File: src/rtl/mem_arb_pkg.sv
// Shared types and constants for the fetch/data memory port arbiter.
// Imported by the top, the starvation counter and available to benches.
package mem_arb_pkg;

  localparam int ADDR_W_DEF     = 20;
  localparam int DATA_W_DEF     = 32;
  localparam int BE_W           = 4;
  localparam int STARVE_MAX_DEF = 4;
  localparam int CNT_W          = 4;

  typedef enum logic [1:0] {
    IDLE  = 2'b00,
    ISSUE = 2'b01,
    WAIT  = 2'b10,
    RESP  = 2'b11
  } arb_state_t;

  localparam logic OWN_IF = 1'b0;
  localparam logic OWN_DS = 1'b1;

  function automatic logic [CNT_W-1:0] sat_inc(input logic [CNT_W-1:0] v,
                                               input logic [CNT_W-1:0] lim);
    return (v >= lim) ? lim : v + 1'b1;
  endfunction

endpackage

File: src/rtl/mem_port_arbiter_if.sv
// Bundles the fetch, data-stage and memory-side handshakes of the arbiter.
// master = arbiter view, slave = pipeline stages plus memory model view.
interface mem_port_arbiter_if #(
  parameter int ADDR_W = 20,
  parameter int DATA_W = 32
) ();

  logic              if_req;
  logic [ADDR_W-1:0] if_addr;
  logic [DATA_W-1:0] if_rdata;
  logic              if_ready;

  logic              ds_req;
  logic              ds_we;
  logic [3:0]        ds_be;
  logic [ADDR_W-1:0] ds_addr;
  logic [DATA_W-1:0] ds_wdata;
  logic [DATA_W-1:0] ds_rdata;
  logic              ds_ready;

  logic [ADDR_W-1:0] mem_addr;
  logic              mem_re;
  logic              mem_we;
  logic [3:0]        mem_be;
  logic [DATA_W-1:0] mem_wdata;
  logic [DATA_W-1:0] mem_rdata;
  logic              mem_ready;

  modport master (
    input  if_req, if_addr,
    output if_rdata, if_ready,
    input  ds_req, ds_we, ds_be, ds_addr, ds_wdata,
    output ds_rdata, ds_ready,
    output mem_addr, mem_re, mem_we, mem_be, mem_wdata,
    input  mem_rdata, mem_ready
  );

  modport slave (
    output if_req, if_addr,
    input  if_rdata, if_ready,
    output ds_req, ds_we, ds_be, ds_addr, ds_wdata,
    input  ds_rdata, ds_ready,
    input  mem_addr, mem_re, mem_we, mem_be, mem_wdata,
    output mem_rdata, mem_ready
  );

endinterface

File: src/rtl/mem_arb_starve_ctr.sv
// Counts consecutive data grants made while fetch was waiting; saturates at
// STARVE_MAX and then forces the next contested grant to fetch.
module mem_arb_starve_ctr
  import mem_arb_pkg::*;
#(
  parameter int STARVE_MAX = STARVE_MAX_DEF
) (
  input  logic clk,
  input  logic rst_n,
  input  logic grant,
  input  logic grant_ds,
  input  logic if_waiting,
  output logic force_if
);

  localparam logic [CNT_W-1:0] MAX_CNT = CNT_W'(STARVE_MAX);

  logic [CNT_W-1:0] cnt;

  always_ff @(posedge clk or negedge rst_n) begin
    if (!rst_n) begin
      cnt <= '0;
    end else if (grant) begin
      if (grant_ds && if_waiting) begin
        cnt <= sat_inc(cnt, MAX_CNT);
      end else begin
        cnt <= '0;
      end
    end
  end

  assign force_if = (cnt == MAX_CNT);

endmodule

File: src/rtl/mem_port_arbiter.sv
// Shares one memory port between instruction fetch and the load/store stage,
// running one strobe/wait/response transaction at a time with data priority.
//
// state | meaning
// IDLE  | no transaction; sample requests and latch the winner
// ISSUE | one-cycle mem_re or mem_we strobe
// WAIT  | hold address/be/wdata until mem_ready
// RESP  | one-cycle ready pulse to the owner
module mem_port_arbiter
  import mem_arb_pkg::*;
#(
  parameter int ADDR_W     = ADDR_W_DEF,
  parameter int DATA_W     = DATA_W_DEF,
  parameter int STARVE_MAX = STARVE_MAX_DEF
) (
  input  logic               clk,
  input  logic               rst_n,
  mem_port_arbiter_if.master bus,
  output logic               busy,
  output logic               owner
);

  arb_state_t        state;
  logic              we_q;
  logic [ADDR_W-1:0] addr_q;
  logic [BE_W-1:0]   be_q;
  logic [DATA_W-1:0] wdata_q;
  logic              re_strobe_q;
  logic              we_strobe_q;
  logic [DATA_W-1:0] if_rdata_q;
  logic [DATA_W-1:0] ds_rdata_q;
  logic              if_ready_q;
  logic              ds_ready_q;

  logic any_req;
  logic pick_ds;
  logic grant;
  logic force_if;

  // Data wins a contested grant unless fetch has been starved long enough.
  always_comb begin
    any_req = bus.if_req | bus.ds_req;
    pick_ds = bus.ds_req & ~(bus.if_req & force_if);
    grant   = (state == IDLE) & any_req;
  end

  mem_arb_starve_ctr #(
    .STARVE_MAX (STARVE_MAX)
  ) u_starve (
    .clk        (clk),
    .rst_n      (rst_n),
    .grant      (grant),
    .grant_ds   (pick_ds),
    .if_waiting (bus.if_req),
    .force_if   (force_if)
  );

  always_ff @(posedge clk or negedge rst_n) begin
    if (!rst_n) begin
      state       <= IDLE;
      we_q        <= 1'b0;
      addr_q      <= '0;
      be_q        <= '0;
      wdata_q     <= '0;
      re_strobe_q <= 1'b0;
      we_strobe_q <= 1'b0;
      if_rdata_q  <= '0;
      ds_rdata_q  <= '0;
      if_ready_q  <= 1'b0;
      ds_ready_q  <= 1'b0;
      busy        <= 1'b0;
      owner       <= OWN_IF;
    end else begin
      case (state)
        IDLE: begin
          if (any_req) begin
            busy  <= 1'b1;
            state <= ISSUE;
            if (pick_ds) begin
              owner       <= OWN_DS;
              addr_q      <= bus.ds_addr;
              be_q        <= bus.ds_be;
              wdata_q     <= bus.ds_wdata;
              we_q        <= bus.ds_we;
              re_strobe_q <= ~bus.ds_we;
              we_strobe_q <= bus.ds_we;
            end else begin
              // Fetches are always full-word reads.
              owner       <= OWN_IF;
              addr_q      <= bus.if_addr;
              be_q        <= '1;
              wdata_q     <= '0;
              we_q        <= 1'b0;
              re_strobe_q <= 1'b1;
              we_strobe_q <= 1'b0;
            end
          end
        end
        ISSUE: begin
          re_strobe_q <= 1'b0;
          we_strobe_q <= 1'b0;
          state       <= WAIT;
        end
        WAIT: begin
          if (bus.mem_ready) begin
            if (owner == OWN_DS) begin
              ds_ready_q <= 1'b1;
              if (!we_q) ds_rdata_q <= bus.mem_rdata;
            end else begin
              if_ready_q <= 1'b1;
              if_rdata_q <= bus.mem_rdata;
            end
            state <= RESP;
          end
        end
        RESP: begin
          if_ready_q <= 1'b0;
          ds_ready_q <= 1'b0;
          busy       <= 1'b0;
          state      <= IDLE;
        end
        default: state <= IDLE;
      endcase
    end
  end

  assign bus.mem_addr  = addr_q;
  assign bus.mem_be    = be_q;
  assign bus.mem_wdata = wdata_q;
  assign bus.mem_re    = re_strobe_q;
  assign bus.mem_we    = we_strobe_q;
  assign bus.if_rdata  = if_rdata_q;
  assign bus.ds_rdata  = ds_rdata_q;
  assign bus.if_ready  = if_ready_q;
  assign bus.ds_ready  = ds_ready_q;

endmodule

File: src/flat_wrapper.sv
// flat-port wrapper written by rule: the top's interface ports become plain ports
module mem_port_arbiter_flat import mem_arb_pkg::*;
#(
  parameter int ADDR_W     = ADDR_W_DEF,
  parameter int DATA_W     = DATA_W_DEF,
  parameter int STARVE_MAX = STARVE_MAX_DEF
)
  (clk, rst_n, busy, owner, bus_if_req, bus_if_addr, bus_if_rdata, bus_if_ready, bus_ds_req, bus_ds_we, bus_ds_be, bus_ds_addr, bus_ds_wdata, bus_ds_rdata, bus_ds_ready, bus_mem_addr, bus_mem_re, bus_mem_we, bus_mem_be, bus_mem_wdata, bus_mem_rdata, bus_mem_ready);
  mem_port_arbiter_if #(.ADDR_W(ADDR_W), .DATA_W(DATA_W)) bus_i ();
  input  logic clk;
  input  logic rst_n;
  output logic busy;
  output logic owner;
  input wire logic [$bits(bus_i.if_req)-1:0] bus_if_req;
  input wire logic [$bits(bus_i.if_addr)-1:0] bus_if_addr;
  output wire logic [$bits(bus_i.if_rdata)-1:0] bus_if_rdata;
  output wire logic [$bits(bus_i.if_ready)-1:0] bus_if_ready;
  input wire logic [$bits(bus_i.ds_req)-1:0] bus_ds_req;
  input wire logic [$bits(bus_i.ds_we)-1:0] bus_ds_we;
  input wire logic [$bits(bus_i.ds_be)-1:0] bus_ds_be;
  input wire logic [$bits(bus_i.ds_addr)-1:0] bus_ds_addr;
  input wire logic [$bits(bus_i.ds_wdata)-1:0] bus_ds_wdata;
  output wire logic [$bits(bus_i.ds_rdata)-1:0] bus_ds_rdata;
  output wire logic [$bits(bus_i.ds_ready)-1:0] bus_ds_ready;
  output wire logic [$bits(bus_i.mem_addr)-1:0] bus_mem_addr;
  output wire logic [$bits(bus_i.mem_re)-1:0] bus_mem_re;
  output wire logic [$bits(bus_i.mem_we)-1:0] bus_mem_we;
  output wire logic [$bits(bus_i.mem_be)-1:0] bus_mem_be;
  output wire logic [$bits(bus_i.mem_wdata)-1:0] bus_mem_wdata;
  input wire logic [$bits(bus_i.mem_rdata)-1:0] bus_mem_rdata;
  input wire logic [$bits(bus_i.mem_ready)-1:0] bus_mem_ready;
  assign bus_i.if_req = bus_if_req;
  assign bus_i.if_addr = bus_if_addr;
  assign bus_if_rdata = bus_i.if_rdata;
  assign bus_if_ready = bus_i.if_ready;
  assign bus_i.ds_req = bus_ds_req;
  assign bus_i.ds_we = bus_ds_we;
  assign bus_i.ds_be = bus_ds_be;
  assign bus_i.ds_addr = bus_ds_addr;
  assign bus_i.ds_wdata = bus_ds_wdata;
  assign bus_ds_rdata = bus_i.ds_rdata;
  assign bus_ds_ready = bus_i.ds_ready;
  assign bus_mem_addr = bus_i.mem_addr;
  assign bus_mem_re = bus_i.mem_re;
  assign bus_mem_we = bus_i.mem_we;
  assign bus_mem_be = bus_i.mem_be;
  assign bus_mem_wdata = bus_i.mem_wdata;
  assign bus_i.mem_rdata = bus_mem_rdata;
  assign bus_i.mem_ready = bus_mem_ready;
  mem_port_arbiter #(.ADDR_W(ADDR_W), .DATA_W(DATA_W), .STARVE_MAX(STARVE_MAX)) u_core (.clk(clk), .rst_n(rst_n), .bus(bus_i), .busy(busy), .owner(owner));
endmodule
File: config.mk
export PLATFORM = asap7
export DESIGN_NAME = mem_port_arbiter_flat
export DESIGN_NICKNAME = d
export VERILOG_FILES = /design/src/rtl/mem_arb_pkg.sv /design/src/rtl/mem_port_arbiter_if.sv /design/src/rtl/mem_arb_starve_ctr.sv /design/src/rtl/mem_port_arbiter.sv /design/src/flat_wrapper.sv
export SDC_FILE = /design/constraint.sdc
export NUM_CORES = 1
export LEC_CHECK = 0
export ABC_AREA = 1
export BUFFER_PORTS_ARGS = -buffer_cell BUFx2_ASAP7_75t_R
export CAP_MARGIN = 15
export CORE_UTILIZATION = 35
export CORNER = TC
export DETAILED_ROUTE_END_ITERATION = 10
export GPL_ROUTABILITY_DRIVEN = 0
export SYNTH_ARGS = -nofsm -noshare
export SYNTH_HDL_FRONTEND = slang
export SYNTH_HIERARCHICAL = 1
export SYNTH_MINIMUM_KEEP_SIZE = 0
export SYNTH_SLANG_ARGS = --single-unit
File: constraint.sdc
# times in ps, capacitances in fF
create_clock -name clk -period 814 [get_ports clk]
set_clock_uncertainty 20 [all_clocks]
set_input_delay 81.4 -clock clk [delete_from_list [all_inputs] [get_ports clk]]
set_output_delay 81.4 -clock clk [all_outputs]
set_load 10 [all_outputs]
==> impl_metrics.toml, run 1 <==
[status]
status = "finished clean"

[setup_path]
worst_ep_required_time_ps = 859
slowest_delay_ps = 91
cpMaxStageDelayCell = "DFFASRHQNx1"
crit_type = "reg -> reg"
rr_endpoint = "u_core/bus.mem_addr[12]"
critPathMaxFanout = 53
cp.arrival_ps = 517
rrSetupSlack_ps = 343
path_cells = "NAND2x2 -> NOR2x2 -> INVx2 -> BUFx3 -> NAND2x1 -> OAI21x1 -> BUFx2"
path_delay_family = "simple AND/OR/NAND/NOR gates"
critPathLaunchType = "flop"
rr_worst_depth = 7
end_kind = "flop"
reg2reg_from = "u_core/state[1]"
critPathBufInv = 3

[power]
powerDensity_mw_per_mm2 = 9410
power_leakage_uw = 0.0887
peakVddDrop_mv = 2.51

[logic_synthesis]
ys_seq_elements = 132
yosysSeqAreaShare = 0.472
ys_types = 26
syn-cell-area_sq_um = 106
syn_inst = 738
synth_warnings = 34
avgSynthCellArea_sq_um = 0.144

[routing]
wl_per_cell_um = 1.88
first_pass_iters = 6
drc = 0
drt_iter0_markers = 132
via_per_inst = 5.81
vias = 7707
drt-total-wl_um = 2490
ant_nets = 0

[cells_and_area]
final_nets = 1301
drive_gt1_frac = 0.327
syn2layout_area_growth_pct = 33.2
nFillCells = 1618
diodes = 0

[clock_tree]
cts_root_buffer = "BUFx4"
cts_sinks = 132
path_clk_slew_ps = 15
numCtsBuffers = 17
clock_latency_ps = 84
holdBufCountCts = 86
cts-resized-gates = 0
clock_path_buffers = 2
cts_tree = "built"
htree_levels = 4
postCtsSetupRepairBufs = 0

[sta]
fmax_ghz = 2.12
fin_crit_ps = 471
worst_pin_slew_ps = 267
rsz0062_at_grt = "no"
hold_violations = 0
slew_headroom = 0.165
setup-tns-final_ps = 0
post-route-period-util = 0.579
finalSetupViolCount = 0
final-max-slew-violation-count = 0
finalWorstSetupSlack_ps = 343

[grt]
globalRouteTotalUtil = 0.0821
grt_max_degree = 77
grt_overflow = 0
first_global_vias = 7568
grt_pass1_wl_um = 3920

[min_path]
hold_class = "in -> reg"
hold_depth = 3
hp-start = "bus_mem_rdata[8]"
min_to = "u_core/bus.if_rdata[8]"

[die]
pin_count = 240
start_util = 0.354
core_area_sq_um = 300
die_w_um = 19.4
dieArea_sq_um = 376
die_h_um = 19.4
num_rows = 64

[place]
port_buffers = 239
dpl.hpwl_um = 1740
place_ws_ps = 352

[flow_run]
max_cap_viol_count = 0
==> synthesized netlist by cell type <==
cell type,count,area share
AND2x2,3,0.0025
NAND2x2,2,0.0028
NOR3x1,34,0.051
AO21x1,2,0.0017
NOR2x1,58,0.048
INVx4,1,0.00083
OAI21x1,111,0.12
NAND3x2,1,0.0028
OR3x1,1,0.00083
NOR3x2,1,0.0028
OR2x2,1,0.00083
XOR2x1,1,0.0017
BUFx3,20,0.017
TIEHIx1,2,0.00083
AOI21x1,39,0.043
DFFASRHQNx1,132,0.47
NAND2x1,97,0.080
OR2x4,2,0.0022
NOR2x2,1,0.0014
INVx2,6,0.0033
BUFx4f,4,0.0044
BUFx6f,5,0.0069
AND3x1,1,0.00083
INVx1,164,0.068
BUFx2,14,0.0096
NAND3x1,35,0.053
==> stage by stage <==
stage,util,hold slack (ps),area [sq um],std cells,total power (uW)
after floorplan,-,40.2,112,868,998
after global placement,0.432,44.3,129,1199,1130
after detailed placement,0.432,45.7,129,1199,1130
after CTS,0.469,0.0333,140,1316,1340
after global routing,0.471,0.0137,141,1327,1370
final,0.471,5.36,141,1327,1330
==> worst min-delay path: stages <==
cell and delay, ps:
BUFx2 18, NOR3x1 14, NOR2x1 9
==> power breakdown <==
| part | internal (uW) | leakage (uW) | switching [uW] |
|---|---|---|---|
| registers | 304 | 0.0225 | 30.4 |
| clock network | 98.5 | 0.00653 | 83.5 |
| logic | 208 | 0.0596 | 605 |
==> cell families (layout without fill, tap and decap cells) <==
kind of cell	Yosys count	count (layout)	synth area share
AOI/OAI and AO/OA	152	152	0.167
xor gates and xnor gates	1	1	0.00165
buffers and inverters	214	545	0.109
DFF	132	132	0.472
other	2	132	0.000826
and+or+nand+nor	237	237	0.249
==> worst max path at each step <==
stage	slack, ps	start	end	cells past startpoint
final	343	u_core/state[1]	u_core/bus.mem_addr[12]	7
after global routing	328	u_core/state[1]	u_core/bus.mem_addr[18]	7
after CTS	352	u_core/state[0]	u_core/bus.mem_addr[18]	7
after detailed placement	352	bus_mem_ready	u_core/bus.ds_rdata[15]	5
after global placement	354	bus_mem_ready	u_core/bus.ds_rdata[12]	5
after floorplan	541	u_core/u_starve/cnt[2]	u_core/bus.mem_addr[0]	7
==> area by class of cell <==
| type | count | area (sq um) | share of cell area |
|---|---|---|---|
| Clock buffer | 19 | 3.65 | 0.0258 |
| Inverter | 171 | 7.61 | 0.0539 |
| Clock inverter | 12 | 0.991 | 0.00702 |
| Timing Repair Buffer | 343 | 25.1 | 0.178 |
| Multi-Input combinational cell | 390 | 44.3 | 0.313 |
| Tap cell | 128 | 3.73 | 0.0264 |
| Sequential cell | 132 | 50.0 | 0.354 |
| Tie cell | 132 | 5.77 | 0.0409 |
==> cell usage in the layout, fill, tap and decap left out, types with 2 or more instances in the layout <==
cell type	netlist	routed
INVx4	1	4
INVx2	6	6
BUFx10	0	17
NOR3x1	34	34
DFFASRHQNx1	132	132
AOI21x1	39	39
OR2x4	2	2
AO21x1	2	2
NOR2x1	58	58
TIEHIx1	2	132
NAND2x1	97	97
BUFx3	20	7
BUFx4	0	2
NAND2x2	2	2
BUFx2	14	336
AND2x2	3	3
INVx3	0	7
OAI21x1	111	111
NAND3x1	35	35
INVx1	164	164
==> layer usage <==
metal / routed length (um) / global-route usage / vias to the layer above
M1: - / - / 2995
M2: 973 / 0.181 / 4165
M3: 1150 / 0.153 / 431
M4: 263 / 0.0443 / 116
M5: 100 / 0.0263 / 0
M6: 0 / 0 / 0
M7: 0 / 0 / -
==> sequential cells by signal, summed over array words and instances (netlist names), 2 cells and up <==
name,cells
u_core/bus.if_rdata,32
u_core/bus.mem_addr,20
u_core/u_starve/cnt,3
u_core/state,2
u_core/bus.mem_wdata,32
u_core/bus.mem_be,4
u_core/bus.ds_rdata,32
Power figures use the tool's default switching activity.
==> run 2: changes to the inputs <==
Clock period 814 ps to 460 ps, I/O delays scaled along.
==> run 2 against run 1 <==
Effect of this change: utilization increased by 5.9 points; final cell count increased by 18%; sequential share of layout area decreased by 4.0 points; die area unchanged; wire length increased by 11%; first-iteration DRC count decreased by 4.5%; cell area increased by 13%; critical path type is now reg -> out; register-to-register slack got worse by 260 ps; clock power increased by 89%; largest cell class unchanged.
==> impl_metrics.toml, run 2 (synthesized netlist as in run 1, its figures left out) <==
[status]
status = "finished clean"

[flow_run]
max_cap_viol_count = 0

[clock_tree]
cts_tree = "built"
cts_sinks = 132
numCtsBuffers = 17
postCtsSetupRepairBufs = 0
clock_latency_ps = 83
htree_levels = 4
path_clk_slew_ps = 15
clock_path_buffers = 2
cts_root_buffer = "BUFx4"

[sta]
post-route-period-util = 0.868
slew_headroom = 0.416
fmax_ghz = 2.51
worst_pin_slew_ps = 187
hold_violations = 0
final-max-slew-violation-count = 0
rsz0062_at_grt = "no"
setup-tns-final_ps = 0
fin_crit_ps = 399
finalSetupViolCount = 0

[setup_path]
crit_path_start = "u_core/owner"
critPathLaunchType = "flop"
end_kind = "output pin"
critPathBufInv = 3
crit_type = "reg -> out"
endpoint = "owner"
path_cells = "INVx4 -> BUFx3 -> BUFx2"
critPathMaxFanout = 22
cp.arrival_ps = 333
rrSetupSlack_ps = 85
reg2reg_from = "u_core/state[0]"
worst_ep_required_time_ps = 394
path_delay_family = "buffers and inverters"
rr_endpoint = "u_core/bus.mem_addr[5]"
cpMaxStageDelayCell = "DFFASRHQNx1"
slowest_delay_ps = 82
rr_worst_depth = 7
path_depth = 3

[cells_and_area]
ff_latch_area_sq_um = 50.0
final_cell_mix = "BUFx2 (563), INVx1 (164), DFFASRHQNx1 (132), TIEHIx1 (132), OAI21x1 (111)"
final_nets = 1533
drive_gt1_frac = 0.436
fin_area_sq_um = 159
nFillCells = 1586
diodes = 0
syn2layout_area_growth_pct = 50.0
layout_commonest_cell = "BUFx2"
multiInputGateArea_sq_um = 44.3
final_core_util = 0.531

[place]
dpl.hpwl_um = 1780
port_buffers = 239
dpl_cell_area_sq_um = 130

[routing]
route.m4.wl_um = 293
drt-total-wl_um = 2760
wirelength_m2_um = 1030
drc = 0
vias = 8949
dr_wl_m3_um = 1340
drt_iter0_markers = 126
first_pass_iters = 3
via_per_inst = 5.74
ant_nets = 0
wl_per_cell_um = 1.77

[grt]
globalRouteTotalUtil = 0.0866
grt_overflow = 0
grt_pass1_wl_um = 4200
grt_max_degree = 80
first_global_vias = 8472

[die]
num_rows = 64
pin_count = 240
core_area_sq_um = 300
die_w_um = 19.4
die_h_um = 19.4
start_util = 0.354
dieArea_sq_um = 376

[power]
power_leakage_uw = 0.107
powerDensity_mw_per_mm2 = 15200
peakVddDrop_mv = 5.46
power_uw = 2420

[min_path]
hold_class = "in -> reg"
==> run 2: per-stage QoR <==
stage               hold WS [ps]  setup WS, ps  cells
detailed placement          44.6          99.2   1207
global placement            43.6           106   1207
floorplan                   4.84           187    868
global route               0.296          44.8   1560
CTS                        -31.4          61.8   1488
finish                      4.05          60.9   1560
==> run 2: layout make-up <==
class / count / area share
Sequential cell: 132 / 0.315
Multi-Input combinational cell: 390 / 0.278
Clock inverter: 6 / 0.00312
Tie cell: 132 / 0.0363
Inverter: 171 / 0.0479
Tap cell: 128 / 0.0235
Clock buffer: 26 / 0.0289
Timing Repair Buffer: 575 / 0.267
==> run 2: worst min-delay path by stage <==
stage | cells past startpoint | to | from | slack, ps
final | 5 | u_core/bus.ds_rdata[31] | bus_mem_rdata[31] | 4
after global routing | 5 | u_core/bus.ds_rdata[8] | bus_mem_rdata[8] | 0.3
after CTS | 3 | u_core/bus.ds_rdata[26] | bus_mem_rdata[26] | -31
after detailed placement | 1 | u_core/u_starve/cnt[2] | u_core/u_starve/cnt[2] | 45
after global placement | 1 | u_core/u_starve/cnt[2] | u_core/u_starve/cnt[2] | 44
after floorplan | 0 | u_core/bus.ds_rdata[0] | rst_n | 5
==> run 2: routing by layer <==
metal	part of all wire	GRT usage
M5	0.034	0.0243
M2	0.37	0.187
M3	0.49	0.168
M7	0	0
M4	0.11	0.0450
M6	0	0
==> run 2: timing repair <==
item                                   in CTS  in global routing
endpoints found under the hold margin     205                125
gates resized for setup                     0                  0
hold buffers                              249                 72
==> run 2: where the power goes <==
group          internal, uW  switching, uW
logic                   396           1090
registers               538           54.8
clock network           205            138
total                  1140           1280
==> run 2: worst reg2reg max path, stage delays in order (launching register included) <==
cell and delay, ps:
DFFASRHQNx1 94, NAND2x2 35, NOR2x2 51, INVx2 27, BUFx6f 50, NAND2x1 48, OAI21x1 13, BUFx2 20
==> run 3: changes to the inputs <==
Clock period 460 ps to 387 ps, I/O delays scaled along.
==> run 3 against run 2 <==
Effect of this change: combinational power rose by 24%; setup slack lost 5.5 ps; via count is 3.4% higher; power up 22%; sequential power increased by 19%; critical path depth rose by 5; clock-buffer cell count shrank 3; utilization rose by 2.4 points; cell area is 4.5% higher; sequential cell count did not move; largest cell class unchanged; largest power group unchanged.
==> impl_metrics.toml, run 3 (synthesized netlist as in run 1, its figures left out) <==
[routing]
drt_iter0_markers = 105
vias = 9253
drt-total-wl_um = 2770
ant_nets = 0
wl_per_cell_um = 1.68
first_pass_iters = 3
via_per_inst = 5.60
drc = 0

[clock_tree]
cts_sinks = 132
cts_tree = "built"
clock_path_buffers = 2
path_clk_slew_ps = 16
cts-resized-gates = 0
cts_root_buffer = "BUFx4"
clock_latency_ps = 84
htree_levels = 4
numCtsBuffers = 17

[place]
port_buffers = 239
place_ws_ps = 66.0
dpl.hpwl_um = 1820
post-place-cells = 1214

[die]
die_h_um = 19.4
num_rows = 64
pin_count = 240
die_w_um = 19.4
start_util = 0.354
dieArea_sq_um = 376
core_area_sq_um = 300

[cells_and_area]
final_cell_mix = "BUFx2 (644), INVx1 (164), DFFASRHQNx1 (132), TIEHIx1 (132), OAI21x1 (111)"
final_nets = 1624
diodes = 0
syn2layout_area_growth_pct = 56.7
drive_gt1_frac = 0.470
final_cell_count_no_fill = 1651
layout_commonest_cell = "BUFx2"

[setup_path]
critPathMaxFanout = 21
path_delay_family = "buffers and inverters"
worst_ep_required_time_ps = 431
path_cells = "INVx1 -> AND3x1 -> AOI21x1 -> INVx2 -> NOR2x1 -> BUFx2 -> OAI21x1 -> BUFx2"
critPathLaunchType = "flop"
critPathBufInv = 4
cp.arrival_ps = 376
slowest_delay_ps = 73
cpMaxStageDelayCell = "DFFASRHQNx1"
rr_worst_depth = 8
path_depth = 8
end_kind = "flop"
crit_path_frequent_cell = "BUFx2"
crit_type = "reg -> reg"

[power]
power_leakage_uw = 0.117
powerDensity_mw_per_mm2 = 17800
peakVddDrop_mv = 5.37
power_uw = 2960

[sta]
setup-tns-final_ps = 0
fin_crit_ps = 332
worst_pin_slew_ps = 182
hold_violations = 0
slew_headroom = 0.431
rsz0062_at_grt = "no"
final-max-slew-violation-count = 0
fmax_ghz = 3.01
finalSetupViolCount = 0
post-route-period-util = 0.857
finalWorstSetupSlack_ps = 55.3

[grt]
globalRouteTotalUtil = 0.0856
grt_pass1_wl_um = 4160
grt_overflow = 0
grt_max_degree = 51
first_global_vias = 8459

[status]
status = "finished clean"

[min_path]
hold_class = "in -> reg"
hold_depth = 6

[flow_run]
max_cap_viol_count = 0
[run 3: cell count changes in the layout (fill, tap and decap cells not counted)]
cell / delta
BUFx3: +3
BUFx6f: +4
BUFx2: +81
BUFx8: -1
BUFx10: +1
INVx4: +4
INVx5: +1
INVx3: -2
[run 3: where the power goes]
group	internal (uW)	switching [uW]	leakage (uW)
Clock	243	175	0.00744
Combinational	526	1310	0.0868
Sequential	640	65.6	0.0225
Total	1410	1550	0.117
[run 3: worst reg2reg max path: stages, from the launching register on]
cell and delay [ps]:
DFFASRHQNx1 73, INVx1 15, AND3x1 27, AOI21x1 22
INVx2 62, NOR2x1 36, BUFx2 26, OAI21x1 12
BUFx2 20
[run 3: area by class of cell]
cell class                      instances  area [sq um]
Clock buffer                           23          4.40
Clock inverter                          9         0.802
Fill cell                            1524           133
Inverter                              171          7.61
Multi-Input combinational cell        390          44.3
Sequential cell                       132          50.0
Tap cell                              128          3.73
Tie cell                              132          5.77
Timing Repair Buffer                  666          49.4
[run 3: metrics by stage]
step	area (sq um)	util	hold WS, ps
floorplan	112	-	-2.46
global placement	131	0.438	39.9
detailed placement	131	0.438	38.9
CTS	155	0.517	-40.1
global route	166	0.554	0.849
finish	166	0.554	4.07
[run 3: timing repair]
item | in CTS | in global routing
setup buffers | 0 | 0
hold buffers | 250 | 155
hold endpoints to repair | 164 | 83
[run 3: path summary, 6_finish.rpt]
| check | startpoint | endpoint | slack [ps] |
|---|---|---|---|
| max | u_core/u_starve/cnt[2] | u_core/bus.mem_addr[3] | 55 |
| min | bus_ds_be[2] | u_core/bus.mem_be[2] | 4 |
| max reg2reg | u_core/u_starve/cnt[2] | u_core/bus.mem_addr[3] | 55 |
| min reg2reg | u_core/u_starve/cnt[2] | u_core/u_starve/cnt[2] | 44 |
| max in group asynchronous | rst_n | u_core/bus.mem_addr[1] | 260 |
| min in group asynchronous | rst_n | u_core/bus.ds_rdata[30] | 8 |
[run 3: per-layer routing]
metal / routed length, um / GRT usage
M2: 1030 / 0.185
M3: 1350 / 0.165
M4: 283 / 0.0429
M5: 104 / 0.0272
M6: 0 / 0
M7: 0 / 0
